[src/rtl/display_pkg.sv]
// Shared types and constants for the multiplexed 4-digit seven-segment scanner.
package display_pkg;

    localparam int NUM_DIGITS = 4;

    typedef enum logic [1:0] {
        IDLE  = 2'd0,
        BLANK = 2'd1,
        ON    = 2'd2
    } state_t;

    localparam logic [3:0] ANODE_OFF = 4'b0000;
    localparam logic [3:0] ANODE_D0  = 4'b0001;
    localparam logic [3:0] ANODE_D1  = 4'b0010;
    localparam logic [3:0] ANODE_D2  = 4'b0100;
    localparam logic [3:0] ANODE_D3  = 4'b1000;

    function automatic logic [3:0] anode_for(input logic [1:0] idx);
        case (idx)
            2'd0:    return ANODE_D0;
            2'd1:    return ANODE_D1;
            2'd2:    return ANODE_D2;
            default: return ANODE_D3;
        endcase
    endfunction

    function automatic logic [3:0] nibble(input logic [15:0] value, input logic [1:0] idx);
        return value[{idx, 2'b00} +: 4];
    endfunction

    // A digit is a leading zero when it and every more significant digit are zero.
    function automatic logic leading_zero(input logic [15:0] value, input logic [1:0] idx);
        case (idx)
            2'd3:    return value[15:12] == 4'h0;
            2'd2:    return value[15:8] == 8'h00;
            2'd1:    return value[15:4] == 12'h000;
            default: return 1'b0;
        endcase
    endfunction

endpackage

[src/rtl/scan_timer.sv]
// Digit-slot counter: counts 0..SCAN_DIV-1 per slot while running, held at 0 when cleared.
module scan_timer #(
    parameter int SCAN_DIV  = 50000,
    parameter int BLANK_CYC = 500
) (
    input  logic clk,
    input  logic rst,
    input  logic clear,
    input  logic run,
    output logic in_blank,
    output logic slot_end,
    output logic last_next
);

    localparam int CW = (SCAN_DIV > 2) ? $clog2(SCAN_DIV) : 1;
    localparam logic [CW-1:0] LAST      = CW'(SCAN_DIV - 1);
    localparam logic [CW-1:0] BLANK_LIM = CW'(BLANK_CYC);

    logic [CW-1:0] count;
    logic [CW-1:0] count_next;

    always_comb begin
        count_next = count;
        if (clear) begin
            count_next = '0;
        end else if (run) begin
            count_next = (count == LAST) ? '0 : count + 1'b1;
        end
    end

    always_ff @(posedge clk or posedge rst) begin
        if (rst) begin
            count <= '0;
        end else begin
            count <= count_next;
        end
    end

    // in_blank and last_next describe the upcoming cycle; slot_end is the current one.
    assign in_blank  = count_next < BLANK_LIM;
    assign last_next = count_next == LAST;
    assign slot_end  = run && (count == LAST);

endmodule

[src/rtl/display_scan_controller.sv]
// Scan sequencer: paces digit slots with anode dead-time, double-buffers the
// displayed value through a valid/ready handshake and blanks leading zeros.
module display_scan_controller
    import display_pkg::*;
#(
    parameter int SCAN_DIV  = 50000,
    parameter int BLANK_CYC = 500
) (
    input  logic        i_Clk,
    input  logic        i_Rst,
    input  logic        i_En,
    input  logic [15:0] i_Data,
    input  logic        i_Valid,
    output logic        o_Ready,
    input  logic        i_Lzb,
    output logic [3:0]  o_Anodo,
    output logic [1:0]  o_Sel,
    output logic [3:0]  o_Digit,
    output logic        o_Frame,
    output state_t      o_State
);

    // Handshake: a word transfers on any rising edge where i_Valid && o_Ready;
    // o_Ready is low exactly while the pending register holds an undisplayed word.

    state_t      state, state_next;
    logic [1:0]  idx, idx_next;
    logic [15:0] disp, disp_next, pend;
    logic        pend_full, pend_full_next;
    logic        in_blank, slot_end, last_next;
    logic        accept, boundary, transfer, suppress;

    scan_timer #(
        .SCAN_DIV (SCAN_DIV),
        .BLANK_CYC(BLANK_CYC)
    ) u_timer (
        .clk      (i_Clk),
        .rst      (i_Rst),
        .clear    (!i_En),
        .run      (state != IDLE),
        .in_blank (in_blank),
        .slot_end (slot_end),
        .last_next(last_next)
    );

    always_comb begin
        accept         = i_Valid && o_Ready;
        boundary       = slot_end && (idx == 2'(NUM_DIGITS - 1));
        transfer       = pend_full && (boundary || state == IDLE);
        pend_full_next = accept || (pend_full && !transfer);
        disp_next      = transfer ? pend : disp;
        state_next     = IDLE;
        idx_next       = 2'd0;
        if (i_En) begin
            state_next = in_blank ? BLANK : ON;
            idx_next   = slot_end ? idx + 2'd1 : idx;
        end
        suppress = i_Lzb && leading_zero(disp_next, idx_next);
    end

    always_ff @(posedge i_Clk or posedge i_Rst) begin
        if (i_Rst) begin
            state     <= IDLE;
            idx       <= 2'd0;
            disp      <= 16'h0000;
            pend      <= 16'h0000;
            pend_full <= 1'b0;
            o_Ready   <= 1'b1;
            o_Anodo   <= ANODE_OFF;
            o_Digit   <= 4'h0;
            o_Frame   <= 1'b0;
        end else begin
            state     <= state_next;
            idx       <= idx_next;
            disp      <= disp_next;
            if (accept) begin
                pend <= i_Data;
            end
            pend_full <= pend_full_next;
            o_Ready   <= !pend_full_next;
            o_Digit   <= nibble(disp_next, idx_next);
            o_Anodo   <= (state_next == ON && !suppress) ? anode_for(idx_next) : ANODE_OFF;
            o_Frame   <= last_next && (idx == 2'(NUM_DIGITS - 1));
        end
    end

    assign o_Sel   = idx;
    assign o_State = state;

endmodule

[config.mk]
export PLATFORM = asap7
export DESIGN_NAME = display_scan_controller
export DESIGN_NICKNAME = d
export VERILOG_FILES = /design/src/rtl/display_pkg.sv /design/src/rtl/scan_timer.sv /design/src/rtl/display_scan_controller.sv
export SDC_FILE = /design/constraint.sdc
export NUM_CORES = 1
export LEC_CHECK = 0
export BUFFER_PORTS_ARGS = -buffer_cell BUFx2_ASAP7_75t_R
export CAP_MARGIN = 25
export CORE_ASPECT_RATIO = 1.2
export CORE_MARGIN = 1
export CORE_UTILIZATION = 40
export CORNER = TC
export CTS_CLUSTER_DIAMETER = 15
export DETAILED_ROUTE_END_ITERATION = 8
export SETUP_SLACK_MARGIN = 30.0
export SLEW_MARGIN = 10
export SYNTH_ARGS = -nofsm -noshare
export SYNTH_HDL_FRONTEND = slang
export SYNTH_HIERARCHICAL = 1
export SYNTH_MINIMUM_KEEP_SIZE = 0
export SYNTH_SLANG_ARGS = --single-unit
[constraint.sdc]
# times in ps, capacitances in fF
create_clock -name i_Clk -period 405 [get_ports i_Clk]
set_clock_uncertainty 5 [all_clocks]
set_input_delay 20.25 -clock i_Clk [delete_from_list [all_inputs] [get_ports i_Clk]]
set_output_delay 20.25 -clock i_Clk [all_outputs]
set_load 1 [all_outputs]
After elaboration in Yosys (flattened, before gate mapping)
Cells that the tools add are included.
{"block": "classes", "n_reduce_logical": 19, "n_addsub": 2, "mux": 11, "eq_ne": 7, "n_mul": 0, "bitwise": 0, "order_cmp": 1, "n_div": 0, "n_shift": 1}
{"op": "$mux 16", "count": 4}
{"op": "$eq 16x16->1 const B", "count": 2}
{"op": "$add 16x1->16 const B", "count": 1}
{"op": "$lt 16x9->1 const B", "count": 1}
{"op": "$shiftx 16x5->4", "count": 1}
{"op": "$logic_not 12->1", "count": 1}
{"op": "$pmux 4 s3", "count": 1}
{"op": "$eq 2x2->1 const B", "count": 4}
{"op": "$logic_and 1x1->1", "count": 8}
{"op": "$logic_not 8->1", "count": 1}
{"op": "$mux 2", "count": 4}
{"op": "$logic_not 2->1", "count": 2}
{"op": "$logic_not 4->1", "count": 1}
{"op": "$mux 4", "count": 1}
{"op": "$logic_not 1->1", "count": 3}
{"op": "$pmux 1 s3", "count": 1}
{"op": "$add 2x1->2 const B", "count": 1}
{"op": "$eq 2x1->1 const B", "count": 1}
{"op": "$logic_or 1x1->1", "count": 2}
{"op": "$reduce_bool 2->1", "count": 1}
{"block": "totals", "ram_bits": 0, "n_memories": 0, "input_bits": 21, "rom_bits": 0, "ff_bits": 63, "latch_bits": 0}

Depth between registers and ports, before layout
Gate-level depths: netlist of run 1.
{"block": "depth", "ltp_word": 12, "ltp_mapped": 13}

Modules after synthesis
Netlist of run 1, hierarchy kept.
{"module": "display_scan_controller", "area_each_um2": 32.193, "cells_per_inst": 197, "n_inst": 1}
{"module": "scan_timer", "area_each_um2": 15.528, "cells_per_inst": 109, "n_inst": 1}

Worst setup path after synthesis of run 1
Ideal clock, no wire load.
{"block": "synth_path", "path_type": "reg2reg", "from": "register u_timer.count[0]", "to": "register o_Anodo[1]", "n_path_buf": 4, "setup_time_ps": 20.8, "path_stages_with_launch": 13, "period_less_slack_ps": 418.3, "slack_ps": -13.3, "arrival_ps": 392.5, "cell_sequence": "DFFASRHQNx1 -> OR4x2 -> OR2x2 -> BUFx6f -> NOR3x1 -> BUFx2 -> AO32x1 -> BUFx6f -> NAND2x2 -> BUFx12f -> AOI21x1 -> AO221x1 -> AND3x1"}
{"block": "synth_between", "elab_chain_cells": 12, "elab_cells_between_ends": 29, "classes_between": "add/sub: 1; order compare: 1; eq/ne: 5; mux: 11; reduce/logical: 11"}
{"item": "start: declaration", "line_no": "scan_timer.sv:19", "source": "logic [CW-1:0] count;"}
{"item": "start signal: assignment", "line_no": "scan_timer.sv:35", "source": "count <= count_next;"}
{"item": "$eq 16x16->1 *", "line_no": "scan_timer.sv:42", "source": "assign slot_end = run && (count == LAST);"}
{"item": "$logic_and 1x1->1 *", "line_no": "scan_timer.sv:42"}
{"item": "named net slot_end", "line_no": "display_scan_controller.sv:30", "source": "logic in_blank, slot_end, last_next;"}
{"item": "$logic_and 1x1->1", "line_no": "display_scan_controller.sv:48", "source": "boundary = slot_end && (idx == 2'(NUM_DIGITS - 1));"}
{"item": "$logic_or 1x1->1", "line_no": "display_scan_controller.sv:49", "source": "transfer = pend_full && (boundary || state == IDLE);"}
{"item": "$logic_and 1x1->1", "line_no": "display_scan_controller.sv:49"}
{"item": "$mux 16", "line_no": "display_scan_controller.sv:51", "source": "disp_next = transfer ? pend : disp;"}
{"item": "$logic_not 12->1 (tied with other cells)", "line_no": "display_pkg.sv:36", "source": "2'd1: return value[15:4] == 12'h000;"}
{"item": "$pmux 1 s3", "line_no": "display_pkg.sv:33", "source": "case (idx)"}
{"item": "$logic_and 1x1->1", "line_no": "display_scan_controller.sv:58", "source": "suppress = i_Lzb && leading_zero(disp_next, idx_next);"}
{"item": "$logic_not 1->1", "line_no": "display_scan_controller.sv:82", "source": "o_Anodo <= (state_next == ON && !suppress) ? anode_for(idx_next) : ANODE_OFF;"}
{"item": "$logic_and 1x1->1", "line_no": "display_scan_controller.sv:82"}
{"item": "$mux 4 *", "line_no": "display_scan_controller.sv:82"}
{"item": "end signal: assignment", "line_no": "display_scan_controller.sv:82"}
{"item": "end: declaration", "line_no": "display_scan_controller.sv:16", "source": "output logic [3:0] o_Anodo,"}
Mark *: on every way through the listed nets, which the timed path passes. The rest lies on a longest branch.
A chain may end at the register's enable or synchronous reset.

Worst setup path in the final report of run 1
{"block": "layout_path", "from": "register u_timer.count[0]", "to": "register o_Anodo[3]"}
{"block": "layout_between", "elab_cells_between_ends": 29, "classes_between": "add/sub: 1; order compare: 1; eq/ne: 5; mux: 11; reduce/logical: 11"}
{"item": "$add 16x1->16 or $eq 16x16->1 (tied branches)", "line_no": "scan_timer.sv:27", "source": "count_next = (count == LAST) ? '0 : count + 1'b1;"}
{"item": "$mux 16", "line_no": "scan_timer.sv:27"}
{"item": "$mux 16 *", "line_no": "scan_timer.sv:26", "source": "end else if (run) begin"}
{"item": "$mux 16 *", "line_no": "scan_timer.sv:24", "source": "if (clear) begin"}
{"item": "$lt 16x9->1 *", "line_no": "scan_timer.sv:40", "source": "assign in_blank = count_next < BLANK_LIM;"}
{"item": "named net in_blank", "line_no": "display_scan_controller.sv:30"}
{"item": "$mux 2 *", "line_no": "display_scan_controller.sv:55", "source": "state_next = in_blank ? BLANK : ON;"}
{"item": "$mux 2 *", "line_no": "display_scan_controller.sv:54", "source": "if (i_En) begin"}
{"item": "named net state_next[1]", "line_no": "display_scan_controller.sv:26", "source": "state_t state, state_next;"}
{"item": "$eq 2x2->1 *", "line_no": "display_scan_controller.sv:82"}
{"item": "$logic_and 1x1->1 *", "line_no": "display_scan_controller.sv:82"}
{"item": "$mux 4 *", "line_no": "display_scan_controller.sv:82"}
Marks and branches as above.

==> results of run 1 <==
Yosys cell counts, types with 3 or more instances:
| cell type | count | area [µm²] |
|---|---|---|
| OR2x2_ASAP7_75t_R | 5 | 0.437 |
| OR4x1_ASAP7_75t_R | 8 | 0.816 |
| AO32x1_ASAP7_75t_R | 4 | 0.467 |
| BUFx6f_ASAP7_75t_R | 3 | 0.437 |
| AND3x1_ASAP7_75t_R | 30 | 2.62 |
| OA21x2_ASAP7_75t_R | 19 | 1.94 |
| OR5x1_ASAP7_75t_R | 4 | 0.467 |
| XNOR2x2_ASAP7_75t_R | 6 | 0.962 |
| BUFx2_ASAP7_75t_R | 11 | 0.802 |
| DFFASRHQNx1_ASAP7_75t_R | 63 | 23.9 |
| OAI21x1_ASAP7_75t_R | 6 | 0.700 |
| AOI21x1_ASAP7_75t_R | 20 | 2.33 |
| NOR3x1_ASAP7_75t_R | 3 | 0.481 |
| INVx1_ASAP7_75t_R | 30 | 1.31 |
| NOR2x1_ASAP7_75t_R | 10 | 0.875 |
| AND2x2_ASAP7_75t_R | 9 | 0.787 |
| AOI211x1_ASAP7_75t_R | 3 | 0.525 |
| NAND2x1_ASAP7_75t_R | 27 | 2.36 |
| AO221x1_ASAP7_75t_R | 5 | 0.729 |
| XOR2x2_ASAP7_75t_R | 4 | 0.642 |
| OR3x1_ASAP7_75t_R | 8 | 0.700 |
| AND4x1_ASAP7_75t_R | 6 | 0.612 |
power by group through the flow:
| stage | Clock, mW | Combinational, mW | Sequential (mW) |
|---|---|---|---|
| 6_report | 0.135 | 0.0970 | 0.210 |
| 5_1_grt | 0.143 | 0.103 | 0.212 |
| 4_1_cts | 0.138 | 0.0921 | 0.210 |
| 3_5_place_dp | 0 | 0.0862 | 0.215 |
| 3_3_place_gp | 0 | 0.0858 | 0.215 |
| 2_1_floorplan | 0 | 0.0721 | 0.210 |
sequential cells by signal, summed over array words and instances, names as in the netlist:
name and flops:
o_Anodo 4, u_timer/count 16, disp 16, pend 16, o_Ready 1, o_State 2
o_Frame 1, pend_full 1, o_Digit 4, o_Sel 2
timing repair:
| item | 4_1_cts | 5_1_grt |
|---|---|---|
| pin swaps | 3 | 13 |
| setup buffers | 6 | 14 |
| resized for setup | 0 | 6 |
| cloned | 0 | 0 |
| endpoints found under the setup margin | 4 | 8 |
| endpoints found under the hold margin | 54 | 0 |
| hold buffers | 36 | 0 |
layer usage:
layer  global-route usage [%]  vias to the layer above
M5                       2.14                        0
M6                          0                        0
M4                       1.97                       27
M1                          -                     1315
M2                       15.7                     1887
M7                          0                        -
M3                       14.9                      162
cells by family (layout without fill, tap and decap cells):
kind of cell	count (synthesis)	after routing	share of synthesized area, %
flops	63	63	50.0
other cells	2	63	0.183
simple gates	115	115	22.8
compound gates	66	66	16.7
buf+inv	49	156	6.54
xor+xnor	11	11	3.73
critical path: stages (launching register included):
cell and delay (ps):
DFFASRHQNx1_ASAP7_75t_R 63, OR4x2_ASAP7_75t_R 57, OR3x1_ASAP7_75t_R 43, OR2x2_ASAP7_75t_R 32
XNOR2x1_ASAP7_75t_R 24, OR5x1_ASAP7_75t_R 46, OA211x2_ASAP7_75t_R 39, NOR2x2_ASAP7_75t_R 17
AND3x1_ASAP7_75t_R 26
stage by stage:
step | setup slack [ps] | instances | hold WS [ps] | utilization, %
3_5_place_dp | 20.4 | 492 | 37.3 | 47.1
2_1_floorplan | -1.49 | 367 | 22.0 | -
5_1_grt | 26.5 | 562 | 3.41 | 52.5
6_report | 34.5 | 562 | 1.60 | 52.5
4_1_cts | 30.0 | 548 | 2.58 | 51.2
3_3_place_gp | 26.3 | 492 | 37.8 | 47.1
how the worst max path moves through the flow:
stage	start	to
2_1_floorplan	u_timer/count[0]$_DFF_PP0_	o_Anodo[1]$_DFF_PP0_
3_3_place_gp	u_timer/count[5]$_DFF_PP0_	o_Anodo[1]$_DFF_PP0_
3_5_place_dp	u_timer/count[4]$_DFF_PP0_	o_Anodo[2]$_DFF_PP0_
4_1_cts	u_timer/count[4]$_DFF_PP0_	o_Anodo[3]$_DFF_PP0_
5_1_grt	u_timer/count[4]$_DFF_PP0_	o_Anodo[3]$_DFF_PP0_
6_report	u_timer/count[0]$_DFF_PP0_	o_Anodo[3]$_DFF_PP0_
cell type report:
class	instances	area, µm²
clock buffer	12	1.50
multi-input combinational	192	20.9
sequential	63	23.9
timing repair buffer	108	8.54
clock inverter	2	0.160
fill	633	56.0
tap	88	2.57
tie	63	2.76
inverter	34	1.65
==> load_flow_metrics.sql, run 1 <==
INSERT INTO impl_metrics (metric_group, metric, value, unit) VALUES
('synth', 'syn-cell-area', '47.7', 'µm²'),
('timing', 'max_freq', '2.70', 'GHz'),
('power', 'proportion_of_power_drawn_by_the_clock_network', '30.5', '%'),
('synth', 'ys_dominant_reg_cell', 'DFFASRHQNx1_ASAP7_75t_R', ''),
('layout', 'layout_common_cells', 'BUFx2_ASAP7_75t_R (70), DFFASRHQNx1_ASAP7_75t_R (63), TIEHIx1_ASAP7_75t_R (63)', ''),
('clocking', 'cts_made_buffers', '9', ''),
('synth', 'syn-mean-instance-area', '0.156', 'µm²'),
('routing', 'vias_per_cell', '6.03', ''),
('worst_hold_path', 'worstHoldPathType', 'input port to asynchronous set/reset pin', ''),
('layout', 'area.growth.synth_to_final', '29.9', '%'),
('setup_path', 'start_kind', 'register', ''),
('synth', 'yosys_register_bits', '63', ''),
('timing', 'fin_crit_sh', '91.5', '%'),
('clocking', 'cts_root_buf', 'BUFx4_ASAP7_75t_R', ''),
('timing', 'finalCriticalPeriod', '370', 'ps'),
('routing', 'drt_pass_1_iters', '4', ''),
('power', 'switching_power', '0.137', 'mW'),
('die', 'die_height', '14.0', 'µm'),
('clocking', 'cts-htree-levels', '3', ''),
('timing', 'timing.setup.tns', '0', 'ps'),
('layout', 'total_nets_final', '492', ''),
('power', 'powerDensity', '7130', 'nW/µm²'),
('clocking', 'tritoncts', 'built', ''),
('layout', 'drive_above_1_share', '38.4', '%'),
('die', 'floorplan.initialDensity', '40.4', '%'),
('power', 'internal-power', '0.305', 'mW'),
('clocking', 'clk_transition_reported_paths', '21', 'ps'),
('setup_path', 'arrival', '409', 'ps'),
('power', 'total_leakage_power', '45.7', 'nW'),
('clocking', 'clkLatencyLatePin', '61', 'ps'),
('synth', 'async_flop_share', '100', '%'),
('setup_path', 'cp.required', '443', 'ps'),
('die', 'die-area', '167', 'µm²'),
('synth', 'yosys.cell_types.count', '39', ''),
('setup_path', 'critical_path_class', 'register to register', ''),
('routing', 'ant_nets', '0', ''),
('placed_design', 'dpl_cell_area', '55.7', 'µm²'),
('timing', 'tightestPinTransition', '207', 'ps'),
('timing', 'relSlewSlack', '35.4', '%'),
('routing', 'total_number_of_vias', '3391', ''),
('die', 'placement_rows', '44', ''),
('die', 'floorplan.io_pins', '35', ''),
('layout', 'layout.cells.most_common', 'BUFx2_ASAP7_75t_R', ''),
('routing', 'wl_m3', '494', 'µm'),
('synth', 'yosysWarningCount', '33', ''),
('run', 'drv.max_cap_violation_count', '0', ''),
('clocking', 'cts_max_path_buffers', '2', ''),
('global_route', 'global_route_wire_length_before_repair', '1530', 'µm'),
('placed_design', 'io_buffers', '34', ''),
('timing', 'finalSetupViolations', '0', ''),
('synth', 'synth.yosys.seq_area_share', '50.0', '%'),
('power', 'comb_power_share', '21.9', '%'),
('setup_path', 'ff2ff_setup_slack', '35', 'ps'),
('power', 'fin_total_pwr', '0.442', 'mW'),
('global_route', 'first_global_vias', '3140', ''),
('global_route', 'pin_count_of_the_biggest_net_entering_global_routing', '31', ''),
('setup_path', 'setup.worst_path.end_class', 'register', ''),
('setup_path', 'worstReg2RegStart', 'u_timer/count[0]$_DFF_PP0_', ''),
('die', 'floorplan_core_area', '118', 'µm²'),
('timing', 'hold_violations', '0', ''),
('power', 'p_sw_share', '31.0', '%'),
('setup_path', 'regToRegEndpoint', 'o_Anodo[3]$_DFF_PP0_', ''),
('routing', 'maxUsedRoutingLayer', 'M5', ''),
('layout', 'antennaDiodeCount', '0', ''),
('routing', 'wire_per_inst', '1.66', 'µm'),
('die', 'die_x', '12.0', 'µm'),
('placed_design', 'dp.final_hpwl', '686', 'µm'),
('synth', 'syn_inst', '306', ''),
('routing', 'route.detailed.drc', '0', ''),
('routing', 'detailroute.wirelength.m4', '63', 'µm'),
('power', 'max-vdd-ir-drop', '2.27', 'mV'),
('run_status', 'result_of_the_run', 'finished, final reports clean', ''),
('setup_path', 'crit_fanout', '5', ''),
('routing', 'wl_m2', '355', 'µm'),
('timing', 'grt_setup_unrepaired', 'true', ''),
('placed_design', 'globalplace.congestion', '0.556', ''),
('global_route', 'global_route.overflow_total', '0', ''),
('setup_path', 'depth_of_the_worst_register_to_register_path', '8', ''),
('global_route', 'grt.total_usage', '7.12', '%'),
('routing', 'drt_iter0_drc', '123', ''),
('routing', 'totalWireLength', '935', 'µm'),
('layout', 'layout.cell_area.non_filler', '62.0', 'µm²'),
('power', 'sequentialPowerShare', '47.6', '%'),
('timing', 'maxSlewViolCount', '0', ''),
('clocking', 'tritoncts_num_sinks', '63', '');
(Power assumes the default switching activity.)
==> inputs of run 2 (changes only) <==
PLACE_DENSITY = 0.67   (was not set)
==> run 2 against run 1 <==
The flow now finishes with violations (hold timing). Combinational power down 0.4%. Via count up 5.0%. Sequential share of layout area down 0.57 points. Worst setup slack worse by 1.2 ps. Non-clock buffer count up 8. Global-route usage about the same. First-iteration DRC count up 2.4%. Utilization up 0.79 points.
==> load_flow_metrics.sql, run 2 (same netlist as run 1, synthesis figures left out) <==
INSERT INTO impl_metrics (metric_group, metric, value, unit) VALUES
('run_status', 'result_of_the_run', 'complete, but fails checks', ''),
('run_status', 'violated_checks', 'hold timing', ''),
('timing', 'post-route-worst-setup-slack', '33.4', 'ps'),
('power', 'max-vdd-ir-drop', '2.58', 'mV'),
('clocking', 'tritoncts_num_sinks', '63', ''),
('power', 'fin_total_pwr', '0.443', 'mW'),
('placed_design', 'dpl_cell_area', '55.4', 'µm²'),
('routing', 'vias_per_cell', '6.24', ''),
('clocking', 'cts-htree-levels', '3', ''),
('layout', 'antennaDiodeCount', '0', ''),
('setup_path', 'crit_fanout', '7', ''),
('worst_hold_path', 'worstHoldPathType', 'input port to asynchronous set/reset pin', ''),
('routing', 'wire_per_inst', '1.68', 'µm'),
('run', 'drv.max_cap_violation_count', '0', ''),
('routing', 'total_number_of_vias', '3561', ''),
('global_route', 'pin_count_of_the_biggest_net_entering_global_routing', '34', ''),
('global_route', 'grt.total_usage', '7.13', '%'),
('die', 'floorplan.initialDensity', '40.4', '%'),
('clocking', 'clkLatencyLatePin', '63', 'ps'),
('timing', 'hold_violations', '5', ''),
('routing', 'route.detailed.drc', '0', ''),
('clocking', 'cts_made_buffers', '9', ''),
('setup_path', 'setup.worst_path.end_class', 'register', ''),
('layout', 'layout.cells.most_common', 'BUFx2_ASAP7_75t_R', ''),
('placed_design', 'io_buffers', '34', ''),
('global_route', 'global_route.overflow_total', '0', ''),
('placed_design', 'place_worst_setup_slack', '17.5', 'ps'),
('placed_design', 'globalplace.congestion', '0.532', ''),
('placed_design', 'dp.final_hpwl', '672', 'µm'),
('layout', 'area.growth.synth_to_final', '31.9', '%'),
('layout', 'fillerInstances', '600', ''),
('clocking', 'cts_root_buf', 'BUFx4_ASAP7_75t_R', ''),
('die', 'placement_rows', '44', ''),
('timing', 'finalSetupViolations', '0', ''),
('routing', 'wl_m2', '357', 'µm'),
('timing', 'relSlewSlack', '57.8', '%'),
('layout', 'layout.cell_area.non_filler', '62.9', 'µm²'),
('die', 'die_x', '12.0', 'µm'),
('global_route', 'first_global_vias', '3136', ''),
('setup_path', 'critical_path_class', 'register to register', ''),
('layout', 'layout_common_cells', 'BUFx2_ASAP7_75t_R (71), DFFASRHQNx1_ASAP7_75t_R (63), TIEHIx1_ASAP7_75t_R (63)', ''),
('layout', 'total_nets_final', '500', ''),
('clocking', 'tritoncts', 'built', ''),
('setup_path', 'arrival', '425', 'ps'),
('power', 'powerDensity', '7040', 'nW/µm²'),
('timing', 'finalCriticalPeriod', '372', 'ps'),
('die', 'die_height', '14.0', 'µm'),
('timing', 'grt_setup_unrepaired', 'true', ''),
('die', 'floorplan.io_pins', '35', ''),
('routing', 'drt_iter0_drc', '126', ''),
('timing', 'fin_crit_sh', '91.8', '%'),
('die', 'die-area', '167', 'µm²'),
('layout', 'drive_above_1_share', '40.0', '%'),
('timing', 'tightestPinTransition', '135', 'ps'),
('routing', 'ant_nets', '0', ''),
('die', 'floorplan_core_area', '118', 'µm²'),
('routing', 'wl_m3', '497', 'µm'),
('timing', 'maxSlewViolCount', '0', ''),
('power', 'total_leakage_power', '47.6', 'nW'),
('routing', 'drt_pass_1_iters', '4', ''),
('timing', 'hold_slack', '-0.928', 'ps'),
('clocking', 'cts_max_path_buffers', '2', ''),
('setup_path', 'cp.required', '458', 'ps'),
('timing', 'max_freq', '2.69', 'GHz'),
('setup_path', 'start_kind', 'register', ''),
('clocking', 'clk_transition_reported_paths', '22', 'ps'),
('routing', 'detailroute.wirelength.m4', '78', 'µm'),
('layout', 'layout_top_registers', 'disp (16), pend (16), u_timer/count (16)', ''),
('global_route', 'global_route_wire_length_before_repair', '1540', 'µm'),
('routing', 'totalWireLength', '957', 'µm');
## run 2: cell count changes in the layout (fill, tap and decap cells not counted), sizes merged
cell  previous run  this run
INV             36        38
BUF            120       127
## run 2: area by class of cell
type                    instances  area, µm²  share of cell area, %
clock buffers                  11       1.33                   2.11
flip-flops and latches         63       23.9                   38.0
inverters                      34       1.65                   2.62
well taps                      88       2.57                   4.08
repair buffers                116       9.35                   14.9
clock inverters                 4      0.335                  0.533
multi-input cells             192       21.1                   33.5
tie cells                      63       2.76                   4.38
## run 2: what timing repair did
action,CTS,global route
setup buffers,7,23
hold buffers,36,0
pin swaps,6,13
endpoints found under the setup margin,8,9
gates cloned,0,1
gates resized for setup,7,6
endpoints found under the hold margin,59,0
## run 2: path summary, 6_finish.rpt
check	startpoint	endpoint	slack [ps]	cells after the start
setup / recovery	u_timer/count[5]$_DFF_PP0_	o_Anodo[0]$_DFF_PP0_	33	10
hold / removal	i_Rst	u_timer/count[2]$_DFF_PP0_	-0.9	3
setup reg to reg	u_timer/count[5]$_DFF_PP0_	o_Anodo[0]$_DFF_PP0_	33	10
hold reg to reg	disp[1]$_DFF_PP0_	disp[1]$_DFF_PP0_	51	1
max in group asynchronous	i_Rst	pend[5]$_DFFE_PP0P_	283	5
min in group i_Clk	i_En	o_Sel[1]$_DFF_PP0_	5	3
## run 2: worst max-delay path, stage by stage (launching register included)
cell and delay (ps):
DFFASRHQNx1_ASAP7_75t_R 70, BUFx3_ASAP7_75t_R 25, NAND2x1_ASAP7_75t_R 10, OR5x1_ASAP7_75t_R 62
BUFx3_ASAP7_75t_R 27, OA31x2_ASAP7_75t_R 35, OA211x2_ASAP7_75t_R 46, NOR2x1_ASAP7_75t_R 10
OA211x2_ASAP7_75t_R 34, NOR2x2_ASAP7_75t_R 16, AND2x2_ASAP7_75t_R 25
## run 2: report_power, final
group	total [mW]	switching (mW)	leakage [nW]	internal (mW)
combinational	0.0966	0.0494	34.7	0.0472
sequential	0.210	0.0238	10.8	0.186
clock	0.136	0.0711	2.07	0.0651
total	0.443	0.144	47.6	0.299
## run 2: per-layer routing
metal,vias to the layer above,part of all wire [%],global-route usage (%)
M1,1330,-,-
M6,0,0,0
M5,0,2.5,2.39
M3,194,52,14.4
M4,26,8.2,2.46
M7,-,0,0
M2,2011,37,15.6
## run 2: metrics by stage
stage          utilization (%)  TNS [ps]  hold WS [ps]  cells
2_1_floorplan                -     -4.47          22.0    367
4_1_cts                   51.3         0          1.06    547
3_5_place_dp              46.9         0          42.5    489
3_3_place_gp              46.9         0          42.3    489
5_1_grt                   53.3         0          1.01    571
6_report                  53.3         0        -0.928    571
